[config.mk]
export PLATFORM = asap7
export DESIGN_NAME = uart_rx_buffer
export DESIGN_NICKNAME = d
export VERILOG_FILES = /design/src/rtl/bpsk_pkg.sv /design/src/rtl/byte_fifo.sv /design/src/rtl/uart_rx_buffer.sv
export SDC_FILE = /design/constraint.sdc
export NUM_CORES = 1
export LEC_CHECK = 0
export ABC_AREA = 1
export BUFFER_PORTS_ARGS = -buffer_cell BUFx2_ASAP7_75t_R
export CAP_MARGIN = 20
export CORE_ASPECT_RATIO = 0.8
export CORE_MARGIN = 2
export CORE_UTILIZATION = 65
export CORNER = BC
export CTS_CLUSTER_DIAMETER = 50
export DETAILED_ROUTE_END_ITERATION = 7
export GPL_TIMING_DRIVEN = 1
export PLACE_DENSITY = 0.9
export SYNTH_ARGS = -nofsm -noshare
export SYNTH_HDL_FRONTEND = slang
export SYNTH_SLANG_ARGS = --single-unit
[constraint.sdc]
# times in ps, capacitances in fF
create_clock -name sysclk -period 570 [get_ports sysclk]
set_input_delay 57 -clock sysclk [delete_from_list [all_inputs] [get_ports sysclk]]
set_output_delay 57 -clock sysclk [all_outputs]
set_load 5 [all_outputs]
[src/rtl/bpsk_pkg.sv]
// bpsk_pkg: shared types and helpers for the BPSK transmit chain front end.
package bpsk_pkg;

    typedef enum logic [2:0] {
        IDLE,
        START,
        DATA,
        PARITY,
        STOP,
        BREAK
    } uart_rx_state_e;

    localparam int unsigned UART_DATA_BITS = 8;

    // Integer number of sysclk cycles per UART bit.
    function automatic int unsigned clks_per_bit(input int unsigned clk_hz, input int unsigned baud);
        return clk_hz / baud;
    endfunction

endpackage

[src/rtl/byte_fifo.sv]
// byte_fifo: first-word-fall-through FIFO. Occupancy is tracked by an explicit
// level counter, and full/empty are derived from that counter. The output reads
// as zero while the FIFO is empty.
module byte_fifo #(
    parameter int unsigned DEPTH = 16,
    parameter int unsigned WIDTH = 8
) (
    input  logic                     sysclk,
    input  logic                     rst_n,
    input  logic                     wr_en,
    input  logic [WIDTH-1:0]         wr_data,
    input  logic                     rd_en,
    output logic [WIDTH-1:0]         rd_data,
    output logic                     empty,
    output logic                     full,
    output logic [$clog2(DEPTH):0]   level
);

    localparam int unsigned PTR_W = $clog2(DEPTH);
    localparam int unsigned LVL_W = PTR_W + 1;

    logic [WIDTH-1:0] r_mem [DEPTH];
    logic [PTR_W-1:0] r_wr_ptr;
    logic [PTR_W-1:0] r_rd_ptr;
    logic [LVL_W-1:0] r_level;
    logic             w_do_rd;
    logic             w_do_wr;

    assign empty   = (r_level == '0);
    assign full    = (r_level == LVL_W'(DEPTH));
    assign level   = r_level;
    assign w_do_rd = rd_en & ~empty;
    // A read in the same cycle frees a slot, so a write into a full FIFO is still taken.
    assign w_do_wr = wr_en & (~full | w_do_rd);
    assign rd_data = empty ? '0 : r_mem[r_rd_ptr];

    // Storage array; stale contents are irrelevant because the pointers and level are reset.
    always_ff @(posedge sysclk) begin
        if (w_do_wr) begin
            r_mem[r_wr_ptr] <= wr_data;
        end
    end

    // Pointer and occupancy bookkeeping; pointers wrap modulo DEPTH.
    always_ff @(posedge sysclk) begin
        if (!rst_n) begin
            r_wr_ptr <= '0;
            r_rd_ptr <= '0;
            r_level  <= '0;
        end else begin
            if (w_do_wr) begin
                r_wr_ptr <= r_wr_ptr + PTR_W'(1);
            end
            if (w_do_rd) begin
                r_rd_ptr <= r_rd_ptr + PTR_W'(1);
            end
            case ({w_do_wr, w_do_rd})
                2'b10:   r_level <= r_level + LVL_W'(1);
                2'b01:   r_level <= r_level - LVL_W'(1);
                default: r_level <= r_level;
            endcase
        end
    end

endmodule

[src/rtl/uart_rx_buffer.sv]
// uart_rx_buffer: UART receiver (8N1) feeding a byte FIFO that presents a
// valid/ready stream to the BPSK modulator, and reporting line activity.
// Build macro UART_RX_PARITY_EN selects 8E1 framing with a parity check.
module uart_rx_buffer
    import bpsk_pkg::*;
#(
    parameter int unsigned CLK_HZ     = 100_000_000,
    parameter int unsigned BAUD       = 115_200,
    parameter int unsigned FIFO_DEPTH = 16
) (
    input  logic                          sysclk,
    input  logic                          rst_n,
    input  logic                          uart_txd_in,
    output logic [7:0]                    m_data,
    output logic                          m_valid,
    input  logic                          m_ready,
    output logic [$clog2(FIFO_DEPTH):0]   fifo_level,
    output logic                          rx_busy,
    output logic                          frame_err,
    output logic                          overflow
);

    localparam int unsigned CPB   = clks_per_bit(CLK_HZ, BAUD);
    localparam int unsigned CNT_W = $clog2(CPB);
    localparam logic [CNT_W-1:0] HALF_LAST = CNT_W'(CPB / 2 - 1);
    localparam logic [CNT_W-1:0] FULL_LAST = CNT_W'(CPB - 1);
    localparam logic [2:0]       LAST_BIT  = 3'(UART_DATA_BITS - 1);

    logic                      r_sync1;
    logic                      r_sync2;
    logic                      w_rx_s;
    uart_rx_state_e            r_state;
    uart_rx_state_e            w_state_next;
    logic [CNT_W-1:0]          r_baud_cnt;
    logic [2:0]                r_bit_cnt;
    logic [UART_DATA_BITS-1:0] r_shift;
    logic                      w_tick;
    logic                      w_push;
    logic                      w_ferr;
    logic                      w_pop;
    logic                      w_fifo_empty;
    logic                      w_fifo_full;
    logic                      r_frame_err;
    logic                      r_overflow;
`ifdef UART_RX_PARITY_EN
    logic                      r_par_bad;
`endif

    assign w_rx_s    = r_sync2;
    assign w_pop     = ~w_fifo_empty & m_ready;
    assign m_valid   = ~w_fifo_empty;
    assign rx_busy   = (r_state != IDLE);
    assign frame_err = r_frame_err;
    assign overflow  = r_overflow;

    // Two-flop synchroniser for the asynchronous serial line (idles high).
    always_ff @(posedge sysclk) begin
        if (!rst_n) begin
            r_sync1 <= 1'b1;
            r_sync2 <= 1'b1;
        end else begin
            r_sync1 <= uart_txd_in;
            r_sync2 <= r_sync1;
        end
    end

    // FSM state register.
    always_ff @(posedge sysclk) begin
        if (!rst_n) begin
            r_state <= IDLE;
        end else begin
            r_state <= w_state_next;
        end
    end

    // Next-state logic plus push/frame-error strobes at the sample points.
    always_comb begin
        w_state_next = r_state;
        w_push       = 1'b0;
        w_ferr       = 1'b0;
        w_tick       = (r_state == START) ? (r_baud_cnt == HALF_LAST)
                                          : (r_baud_cnt == FULL_LAST);
        case (r_state)
            IDLE: begin
                if (!w_rx_s) begin
                    w_state_next = START;
                end
            end
            START: begin
                if (w_tick) begin
                    w_state_next = w_rx_s ? IDLE : DATA;
                end
            end
            DATA: begin
                if (w_tick && (r_bit_cnt == LAST_BIT)) begin
`ifdef UART_RX_PARITY_EN
                    w_state_next = PARITY;
`else
                    w_state_next = STOP;
`endif
                end
            end
`ifdef UART_RX_PARITY_EN
            PARITY: begin
                if (w_tick) begin
                    w_state_next = STOP;
                end
            end
`endif
            STOP: begin
                if (w_tick) begin
                    if (w_rx_s) begin
`ifdef UART_RX_PARITY_EN
                        w_push = ~r_par_bad;
                        w_ferr = r_par_bad;
`else
                        w_push = 1'b1;
`endif
                        w_state_next = IDLE;
                    end else begin
                        w_ferr       = 1'b1;
                        w_state_next = BREAK;
                    end
                end
            end
            BREAK: begin
                if (w_rx_s) begin
                    w_state_next = IDLE;
                end
            end
            default: begin
                w_state_next = IDLE;
            end
        endcase
    end

    // Baud/bit counters and the LSB-first shift register.
    always_ff @(posedge sysclk) begin
        if (!rst_n) begin
            r_baud_cnt <= '0;
            r_bit_cnt  <= '0;
            r_shift    <= '0;
        end else begin
            if ((r_state == IDLE) || (r_state == BREAK) || w_tick) begin
                r_baud_cnt <= '0;
            end else begin
                r_baud_cnt <= r_baud_cnt + CNT_W'(1);
            end
            if (r_state == IDLE) begin
                r_bit_cnt <= '0;
            end else if ((r_state == DATA) && w_tick) begin
                r_bit_cnt <= r_bit_cnt + 3'd1;
                r_shift   <= {w_rx_s, r_shift[UART_DATA_BITS-1:1]};
            end
        end
    end

`ifdef UART_RX_PARITY_EN
    // Even-parity check: the data bits XOR the parity bit must be zero.
    always_ff @(posedge sysclk) begin
        if (!rst_n) begin
            r_par_bad <= 1'b0;
        end else if (r_state == IDLE) begin
            r_par_bad <= 1'b0;
        end else if ((r_state == PARITY) && w_tick) begin
            r_par_bad <= (^r_shift) ^ w_rx_s;
        end
    end
`endif

    // One-cycle status pulses, aligned with the FIFO update of the stop sample.
    always_ff @(posedge sysclk) begin
        if (!rst_n) begin
            r_frame_err <= 1'b0;
            r_overflow  <= 1'b0;
        end else begin
            r_frame_err <= w_ferr;
            r_overflow  <= w_push & w_fifo_full & ~w_pop;
        end
    end

    byte_fifo #(
        .DEPTH (FIFO_DEPTH),
        .WIDTH (UART_DATA_BITS)
    ) u_fifo (
        .sysclk  (sysclk),
        .rst_n   (rst_n),
        .wr_en   (w_push),
        .wr_data (r_shift),
        .rd_en   (w_pop),
        .rd_data (m_data),
        .empty   (w_fifo_empty),
        .full    (w_fifo_full),
        .level   (fifo_level)
    );

endmodule

==> results of run 1 <==
cell families (layout without fill, tap and decap cells):
family,after synthesis,in the layout,synth area share [%]
AOI/OAI and AO/OA,483,483,38.3
DFF,173,173,40.3
and+or+nand+nor,152,152,13.2
buffers and inverters,129,112,7.84
adders and majority gates,2,2,0.326
per-stage QoR:
stage	instance area (um2)	hold WS, ps	total power, uW	cells	worst slack [ps]
5_1_grt	128	1.63	1290	1012	141
3_5_place_dp	123	31.3	867	982	227
6_report	128	4.72	1270	1012	145
3_3_place_gp	123	30.8	864	982	231
2_1_floorplan	125	30.4	806	939	275
4_1_cts	128	6.32	1260	1011	164
report_power, final:
part	switching, uW	internal [uW]	total (uW)
combinational	227	140	367
sequential	10.9	475	486
clock	178	235	412
total	416	849	1270
placed cells by master, fill, tap and decap left out, drive strengths merged:
cell type  instances
AND2              22
AND3              26
AND4               2
AO21             303
AOI21             18
AOI221             1
BUF               48
DFFHQN           173
FA                 2
INV               64
NAND2             59
NAND3              5
NOR2              26
NOR3               3
OA21              29
OA211              1
OAI21            131
OR2                4
OR3                1
OR4                4
state kept, by name, summed over array words and instances, names as in the netlist, named ones only:
signal           flops
r_baud_cnt          10
u_fifo.r_mem       128
u_fifo.r_wr_ptr      4
u_fifo.level         5
frame_err            1
r_state              3
r_sync1              1
overflow             1
r_shift              8
r_sync2              1
u_fifo.r_rd_ptr      4
r_bit_cnt            3
layer usage:
layer  vias up  part of all wire [%]  track usage, %  wire length (um)
M7           -                  0.25           0.216                 6
M6           4                     0          0.0379                 0
M5           4                   1.4            1.75                35
M4          48                    12            2.48               299
M3         602                    49            18.2              1200
M2        4542                    36            21.8               878
M1        3170                     -               -                 -
worst min-delay path by stage:
stage	end	slack, ps	startpoint	cells after the start
after floorplan	r_sync2	30	r_sync1	1
after global placement	r_sync2	31	r_sync1	1
after detailed placement	r_sync2	31	r_sync1	1
after CTS	r_sync1	6	uart_txd_in	2
after global routing	r_sync1	2	uart_txd_in	2
final	r_sync1	5	uart_txd_in	2
worst reg2reg max path: cells and delay by family, from the launching register on:
| kind | cells | stage delay, ps |
|---|---|---|
| compound gates | 2 | 39 |
| simple gates | 5 | 204 |
| flops | 1 | 63 |
| buf+inv | 1 | 16 |
cell type report:
| class | count | area, um2 | share of cell area (%) |
|---|---|---|---|
| Timing Repair Buffer | 26 | 2.16 | 1.69 |
| Sequential cell | 173 | 50.4 | 39.4 |
| Clock inverter | 7 | 0.627 | 0.490 |
| Tap cell | 90 | 2.62 | 2.05 |
| Multi-Input combinational cell | 637 | 65.0 | 50.8 |
| Inverter | 57 | 2.57 | 2.00 |
| Clock buffer | 22 | 4.58 | 3.58 |
==> impl_metrics.ini, run 1 <==
[status]
outcome = complete, no violations

[cts]
cts_setup_buffers = 0
hold_buffers = 0
clk_pin_slew_ps = 14
cts_sinks = 173
clock_path_buffers = 2
htreeDepth = 4
postCtsResizedCells = 0
cts_tree = done
cts_root_buf = BUFx4
clock_latency_ps = 67
cts_buffers = 17

[place]
gp_congestion = 0.572
post-dp-hpwl_mm = 1.58
portBuffers = 20

[route]
post_drt_wl_per_cell_um = 2.39
ant_nets = 0
drc = 0
routed_wl_mm = 2.42
drt_first_pass_iters = 4
vias = 8370
viasPerCell = 8.27
first_iter_violations = 319

[setup_path]
cp-end-kind = output port
crit_slowest_cell = INVx1
r2r_start = r_state[2]
critPathMaxStageDelay_ps = 86
crit_arrival_ps = 368
cp_cell_sequence = BUFx3, INVx1, AO21x1, AO21x1, OA21x2, AO21x1, AO21x1, AOI21x1, BUFx2
cpMostUsedCell = AO21x1
cp_num_buf_inv = 3
cp.required_ps = 513
cpLargestDelayFamily = buffers and inverters
r2r_slack_ps = 229
rr_worst_depth = 8
critPathKind = flop to output port
critical_path_depth = 9
cp_max_fo = 33
crit_path_end = m_data[3]
start_kind = flop
rr_endpoint = u_fifo.r_mem[5][3]

[synthesis]
synth_top_cells_by_count = 243 x AO21x1, 173 x DFFHQNx1, 131 x OAI21x1
syn_nets = 945
synth_area_um2 = 125
ys_seq_area_share_pct = 40.3
netlist_instances = 939
synth_top_area_share_pct = 40.3
ys_seq_elements = 173
yosys.cell_types.count = 32
synth_area_leader_cell = DFFHQNx1
async_reset_ff_share_pct = 0
synth.area.top_cells = DFFHQNx1 40%, AO21x1 17%, OAI21x1 12%
synth-main-ff-cell = DFFHQNx1
syn_area_per_cell_um2 = 0.133
yosysMostFrequentCell = AO21x1
yosysWarnings = 1

[grt]
grt_overflow = 0
grt_first_pass_wirelength_mm = 3.83
grt_pass1_vias = 7614
grt_max_degree = 65
track_usage_pct = 9.17

[worst_hold_path]
hold_class = input pin to flop

[pwr]
p_leak_uw = 0.0891
power_density_nw_per_um2 = 9880
ir_worst_vdd_v = 0.00356

[sta]
maxSlewViolCount = 0
final.setup_skew_ps = 8.25
setup_tns_ps = 0
fmax_mhz = 2350
period_needed_ps = 425
worstMarginPinSlew_ps = 232
relSlewSlack_pct = 27.5
fin_crit_sh_pct = 74.5
setup_viol = 0
rsz0062_at_grt = no
final_hold_viol_count = 0

[run]
cap_violations = 0

[floorplan]
die_area_um2 = 321
die_w_um = 19.5
ioPinCount = 21
num_rows = 45
die_h_um = 16.4
core_area_um2 = 188
initial_core_util_pct = 66.8

[layout]
drive_gt1_share_pct = 23.1
synthToLayoutAreaGrowth_pct = 2.18
nets = 918
utilization_pct = 68.2
num_antenna_cells = 0
nFillCells = 873
Note: power is estimated with default switching activity, not from simulation.
==> inputs of run 2 (changes only) <==
--- a/config.mk
+++ b/config.mk
@@ -10,12 +10,12 @@
 export CAP_MARGIN = 20
 export CORE_ASPECT_RATIO = 0.8
 export CORE_MARGIN = 2
-export CORE_UTILIZATION = 65
+export CORE_UTILIZATION = 57
 export CORNER = BC
 export CTS_CLUSTER_DIAMETER = 50
 export DETAILED_ROUTE_END_ITERATION = 7
 export GPL_TIMING_DRIVEN = 1
-export PLACE_DENSITY = 0.9
+export PLACE_DENSITY = 0.84
 export SYNTH_ARGS = -nofsm -noshare
 export SYNTH_HDL_FRONTEND = slang
 export SYNTH_SLANG_ARGS = --single-unit
==> constraint.sdc (replaced) <==
# times in ps, capacitances in fF
create_clock -name sysclk -period 390 [get_ports sysclk]
set_input_delay 39 -clock sysclk [delete_from_list [all_inputs] [get_ports sysclk]]
set_output_delay 39 -clock sysclk [all_outputs]
set_load 5 [all_outputs]
==> impl_metrics.ini, run 2 (synthesis results as in run 1) <==
[status]
outcome = complete, no violations

[floorplan]
ioPinCount = 21
die_w_um = 20.6
die_h_um = 17.3
initial_core_util_pct = 58.7
num_rows = 48
die_area_um2 = 355
core_area_um2 = 213

[cts]
cts_setup_buffers = 0
cts_root_buf = BUFx4
cts_sinks = 173
clock_latency_ps = 66
cts_tree = done
clock_path_buffers = 2
cts_buffers = 17
clk_pin_slew_ps = 16
postCtsResizedCells = 0
htreeDepth = 4
hold_buffers = 2

[sta]
final_hold_viol_count = 0
fin_crit_sh_pct = 91.2
relSlewSlack_pct = 40.0
period_needed_ps = 356
fmax_mhz = 2810
fin_hold_ws_ps = 9.71
setup_viol = 0
worstMarginPinSlew_ps = 192
setup_tns_ps = 0
maxSlewViolCount = 0
final.setup_skew_ps = 6.89
rsz0062_at_grt = no

[layout]
largest_register_ff_count = 128
nets = 925
final_cells = 1028
nFillCells = 1032
mostFrequentLayoutCells = 243 x AO21x1, 173 x DFFHQNx1, 131 x OAI21x1
utilization_pct = 60.9
reg.largest.list = u_fifo.r_mem x128, r_baud_cnt x10, r_shift x8
largest-register = u_fifo.r_mem
synthToLayoutAreaGrowth_pct = 3.79
layout_commonest_cell = AO21x1
drive_gt1_share_pct = 23.9
num_antenna_cells = 0

[setup_path]
cp_max_fo = 64
cp.required_ps = 351
crit_slowest_cell = DFFHQNx1
critPathMaxStageDelay_ps = 38
r2r_start = r_state[2]
critPathKind = flop to output port
cpMostUsedCell = AO21x1
cpLargestDelayFamily = compound AO/OA/AOI/OAI gates
start_kind = flop
crit_arrival_ps = 317
cp_num_buf_inv = 2
cp-end-kind = output port
cp_cell_sequence = BUFx3, AO21x1, AO21x1, OA21x2, AO21x1, AO21x1, AOI21x1, BUFx2

[pwr]
power_density_nw_per_um2 = 14600
p_leak_uw = 0.0903
ir_worst_vdd_v = 0.00641

[route]
viasPerCell = 8.01
post_drt_wl_per_cell_um = 2.23
first_iter_violations = 239
routed_wl_mm = 2.29
ant_nets = 0
vias = 8233
drc = 0
drt_first_pass_iters = 4

[place]
post-dp-hpwl_mm = 1.53
portBuffers = 20
place_inst = 994
gp_congestion = 0.566

[grt]
grt_first_pass_wirelength_mm = 3.69
grt_pass1_vias = 7412
track_usage_pct = 7.78
grt_max_degree = 65
grt_overflow = 0

[worst_hold_path]
hold_class = input pin to flop
hp-start = rst_n

[run]
cap_violations = 0
## run 2: changes by cell type in the layout (fill, tap and decap cells not counted)
cell	delta
BUFx3	+5
INVx3	-3
BUFx4f	+2
CKINVDCx6p67	+2
BUFx12	-1
BUFx12f	-1
BUFx2	+1
BUFx24	+1
BUFx6f	+1
CKINVDCx5p33	+1
INVx5	+1
INVx6	+1
## run 2: path summary, 6_finish.rpt
path	cells past startpoint	slack, ps	to
hold reg to reg	1	31	r_sync2
setup reg to reg	9	73	u_fifo.r_mem[7][2]
hold / removal	2	10	r_sync2
setup / recovery	8	34	m_data[6]
## run 2: routing by layer
metal  track usage, %  wire [um]
M2               19.2        922
M3               15.2       1120
M4               1.95        219
M5               1.22         22
M6                  0          0
M7                  0          0
## run 2: where the power goes
group | internal, uW | leakage, uW | switching (uW) | total (uW)
clock | 377 | 0.00558 | 288 | 665
combinational | 198 | 0.0616 | 331 | 528
sequential | 693 | 0.0231 | 15.5 | 709
## run 2: worst register-to-register path, stage by stage, from the launching register on
cell and delay, ps:
DFFHQNx1 63, INVx3 17, NOR2x2 12, OAI21x1 21, NAND3x2 18, NOR2x2 19, AND3x1 63, BUFx6f 40
NAND2x2 32, OAI21x1 15
## run 2: layout make-up
type / instances / area [um2] / area share [%]
repair buffers: 33 / 2.62 / 2.02
flip-flops and latches: 173 / 50.4 / 38.8
inverters: 57 / 2.57 / 1.97
clock inverters: 9 / 1.65 / 1.27
clock buffers: 23 / 4.94 / 3.80
multi-input cells: 637 / 65.0 / 50.0
well taps: 96 / 2.80 / 2.15
## run 2: per-stage QoR
step	worst slack, ps	power [uW]	instance area, um2
global placement	81.0	1260	123
detailed placement	76.3	1260	123
global route	38.5	1950	130
floorplan	94.7	1180	125
finish	34.4	1900	130
CTS	48.6	1910	130
==> inputs of run 3 (changes only) <==
--- a/config.mk
+++ b/config.mk
@@ -6,7 +6,7 @@
 export NUM_CORES = 1
 export LEC_CHECK = 0
 export ABC_AREA = 1
-export BUFFER_PORTS_ARGS = -buffer_cell BUFx2_ASAP7_75t_R
+export BUFFER_PORTS_ARGS = -buffer_cell BUFx4_ASAP7_75t_R
 export CAP_MARGIN = 20
 export CORE_ASPECT_RATIO = 0.8
 export CORE_MARGIN = 2
@@ -15,7 +15,7 @@
 export CTS_CLUSTER_DIAMETER = 50
 export DETAILED_ROUTE_END_ITERATION = 7
 export GPL_TIMING_DRIVEN = 1
-export PLACE_DENSITY = 0.84
+export PLACE_DENSITY_LB_ADDON = 0.15
 export SYNTH_ARGS = -nofsm -noshare
 export SYNTH_HDL_FRONTEND = slang
 export SYNTH_SLANG_ARGS = --single-unit
==> impl_metrics.ini, run 3 (synthesis results as in run 1) <==
[sta]
relSlewSlack_pct = 41.7
final_hold_viol_count = 0
worstMarginPinSlew_ps = 186
final.setup_skew_ps = 4.33
fin_crit_sh_pct = 90.7
period_needed_ps = 354
fmax_mhz = 2830
setup_tns_ps = 0
maxSlewViolCount = 0
setup_viol = 0
rsz0062_at_grt = no

[layout]
synthToLayoutAreaGrowth_pct = 3.48
multi_input_area_um2 = 65.0
utilization_pct = 60.7
layout_commonest_cell = AO21x1
drive_gt1_share_pct = 24.0
largest-register = u_fifo.r_mem
mostFrequentLayoutCells = 243 x AO21x1, 173 x DFFHQNx1, 131 x OAI21x1
nFillCells = 1074
num_antenna_cells = 0
regArea_um2 = 50.4
nets = 926
final_cells = 1029
reg.largest.list = u_fifo.r_mem x128, r_baud_cnt x10, r_shift x8
largest_register_ff_count = 128

[place]
gp_congestion = 0.589
place_inst = 995
post-dp-hpwl_mm = 1.67
portBuffers = 20

[setup_path]
cp-end-kind = output port
cp.required_ps = 351
crit_arrival_ps = 315
r2r_start = r_state[2]
cp_max_fo = 32
start_kind = flop
rr_worst_depth = 13
r2r_slack_ps = 77
rr_endpoint = u_fifo.level[3]
critPathKind = flop to output port

[cts]
cts_sinks = 173
hold_buffers = 2
clock_latency_ps = 63
cts_setup_buffers = 0
cts_root_buf = BUFx4
cts_tree = done
htreeDepth = 4
postCtsResizedCells = 0
clk_pin_slew_ps = 14
clock_path_buffers = 2
cts_buffers = 17

[worst_hold_path]
hold_path_end = r_sync1
hp-start = uart_txd_in
holdPathStages = 3
hold_class = input pin to flop

[grt]
grt_overflow = 0
grt_pass1_vias = 7744
grt_first_pass_wirelength_mm = 3.89
grt_max_degree = 65
track_usage_pct = 8.27

[pwr]
power_density_nw_per_um2 = 14600
ir_worst_vdd_v = 0.00751
p_leak_uw = 0.0907

[floorplan]
initial_core_util_pct = 58.7
ioPinCount = 21
die_w_um = 20.6
num_rows = 48
die_h_um = 17.3
die_area_um2 = 355
core_area_um2 = 213

[route]
vias = 8266
routed_wl_mm = 2.43
drc = 0
post_drt_wl_per_cell_um = 2.36
ant_nets = 0
viasPerCell = 8.03
drt_first_pass_iters = 6
first_iter_violations = 270
wl_m2_um = 982
wl_m4_um = 219
wl_m3_mm = 1.21

[run]
cap_violations = 0

[status]
outcome = complete, no violations
-- run 3: routing by layer --
metal	track usage, %	up-vias	part of all wire [%]
M7	0	-	0
M6	0	0	0
M5	1.11	0	0.82
M4	2.01	30	9.0
M3	16.4	465	50
M2	20.4	4583	40
M1	-	3188	-
-- run 3: worst max-delay path by stage --
stage,start,cells past startpoint,end
after floorplan,r_state[0],15,u_fifo.level[3]
after global placement,r_state[2],13,u_fifo.level[3]
after detailed placement,r_state[2],14,u_fifo.level[3]
after CTS,flop,8,m_data[3]
after global routing,flop,8,m_data[6]
final,flop,8,m_data[3]
-- run 3: worst max-delay path: stages (launching register included) --
cell and delay [ps]:
DFFHQNx1 40, INVx1 65, AO21x1 34, AO21x1 17
OA21x2 13, AO21x1 15, AO21x1 20, AOI21x1 10
BUFx4 24
-- run 3: cell type report --
| cell class | count | share of cell area (%) |
|---|---|---|
| inverter | 57 | 1.98 |
| multi-input combinational | 637 | 50.1 |
| clock inverter | 5 | 0.371 |
| clock buffer | 27 | 3.80 |
| timing repair buffer | 34 | 2.63 |
| sequential | 173 | 38.9 |
| tap | 96 | 2.16 |
-- run 3: stage by stage --
stage	hold WS, ps	area, um2	setup slack, ps	power (uW)
final	6.90	130	36.3	1890
after floorplan	30.4	125	94.7	1180
after CTS	5.15	130	38.7	1900
after global placement	30.6	124	83.3	1310
after global routing	3.71	130	22.7	1940
after detailed placement	30.9	124	74.7	1310
-- run 3: where the power goes --
group	total [uW]	internal (uW)	switching, uW
Combinational	575	238	337
Clock	608	348	260
Sequential	710	694	15.6
Total	1890	1280	613
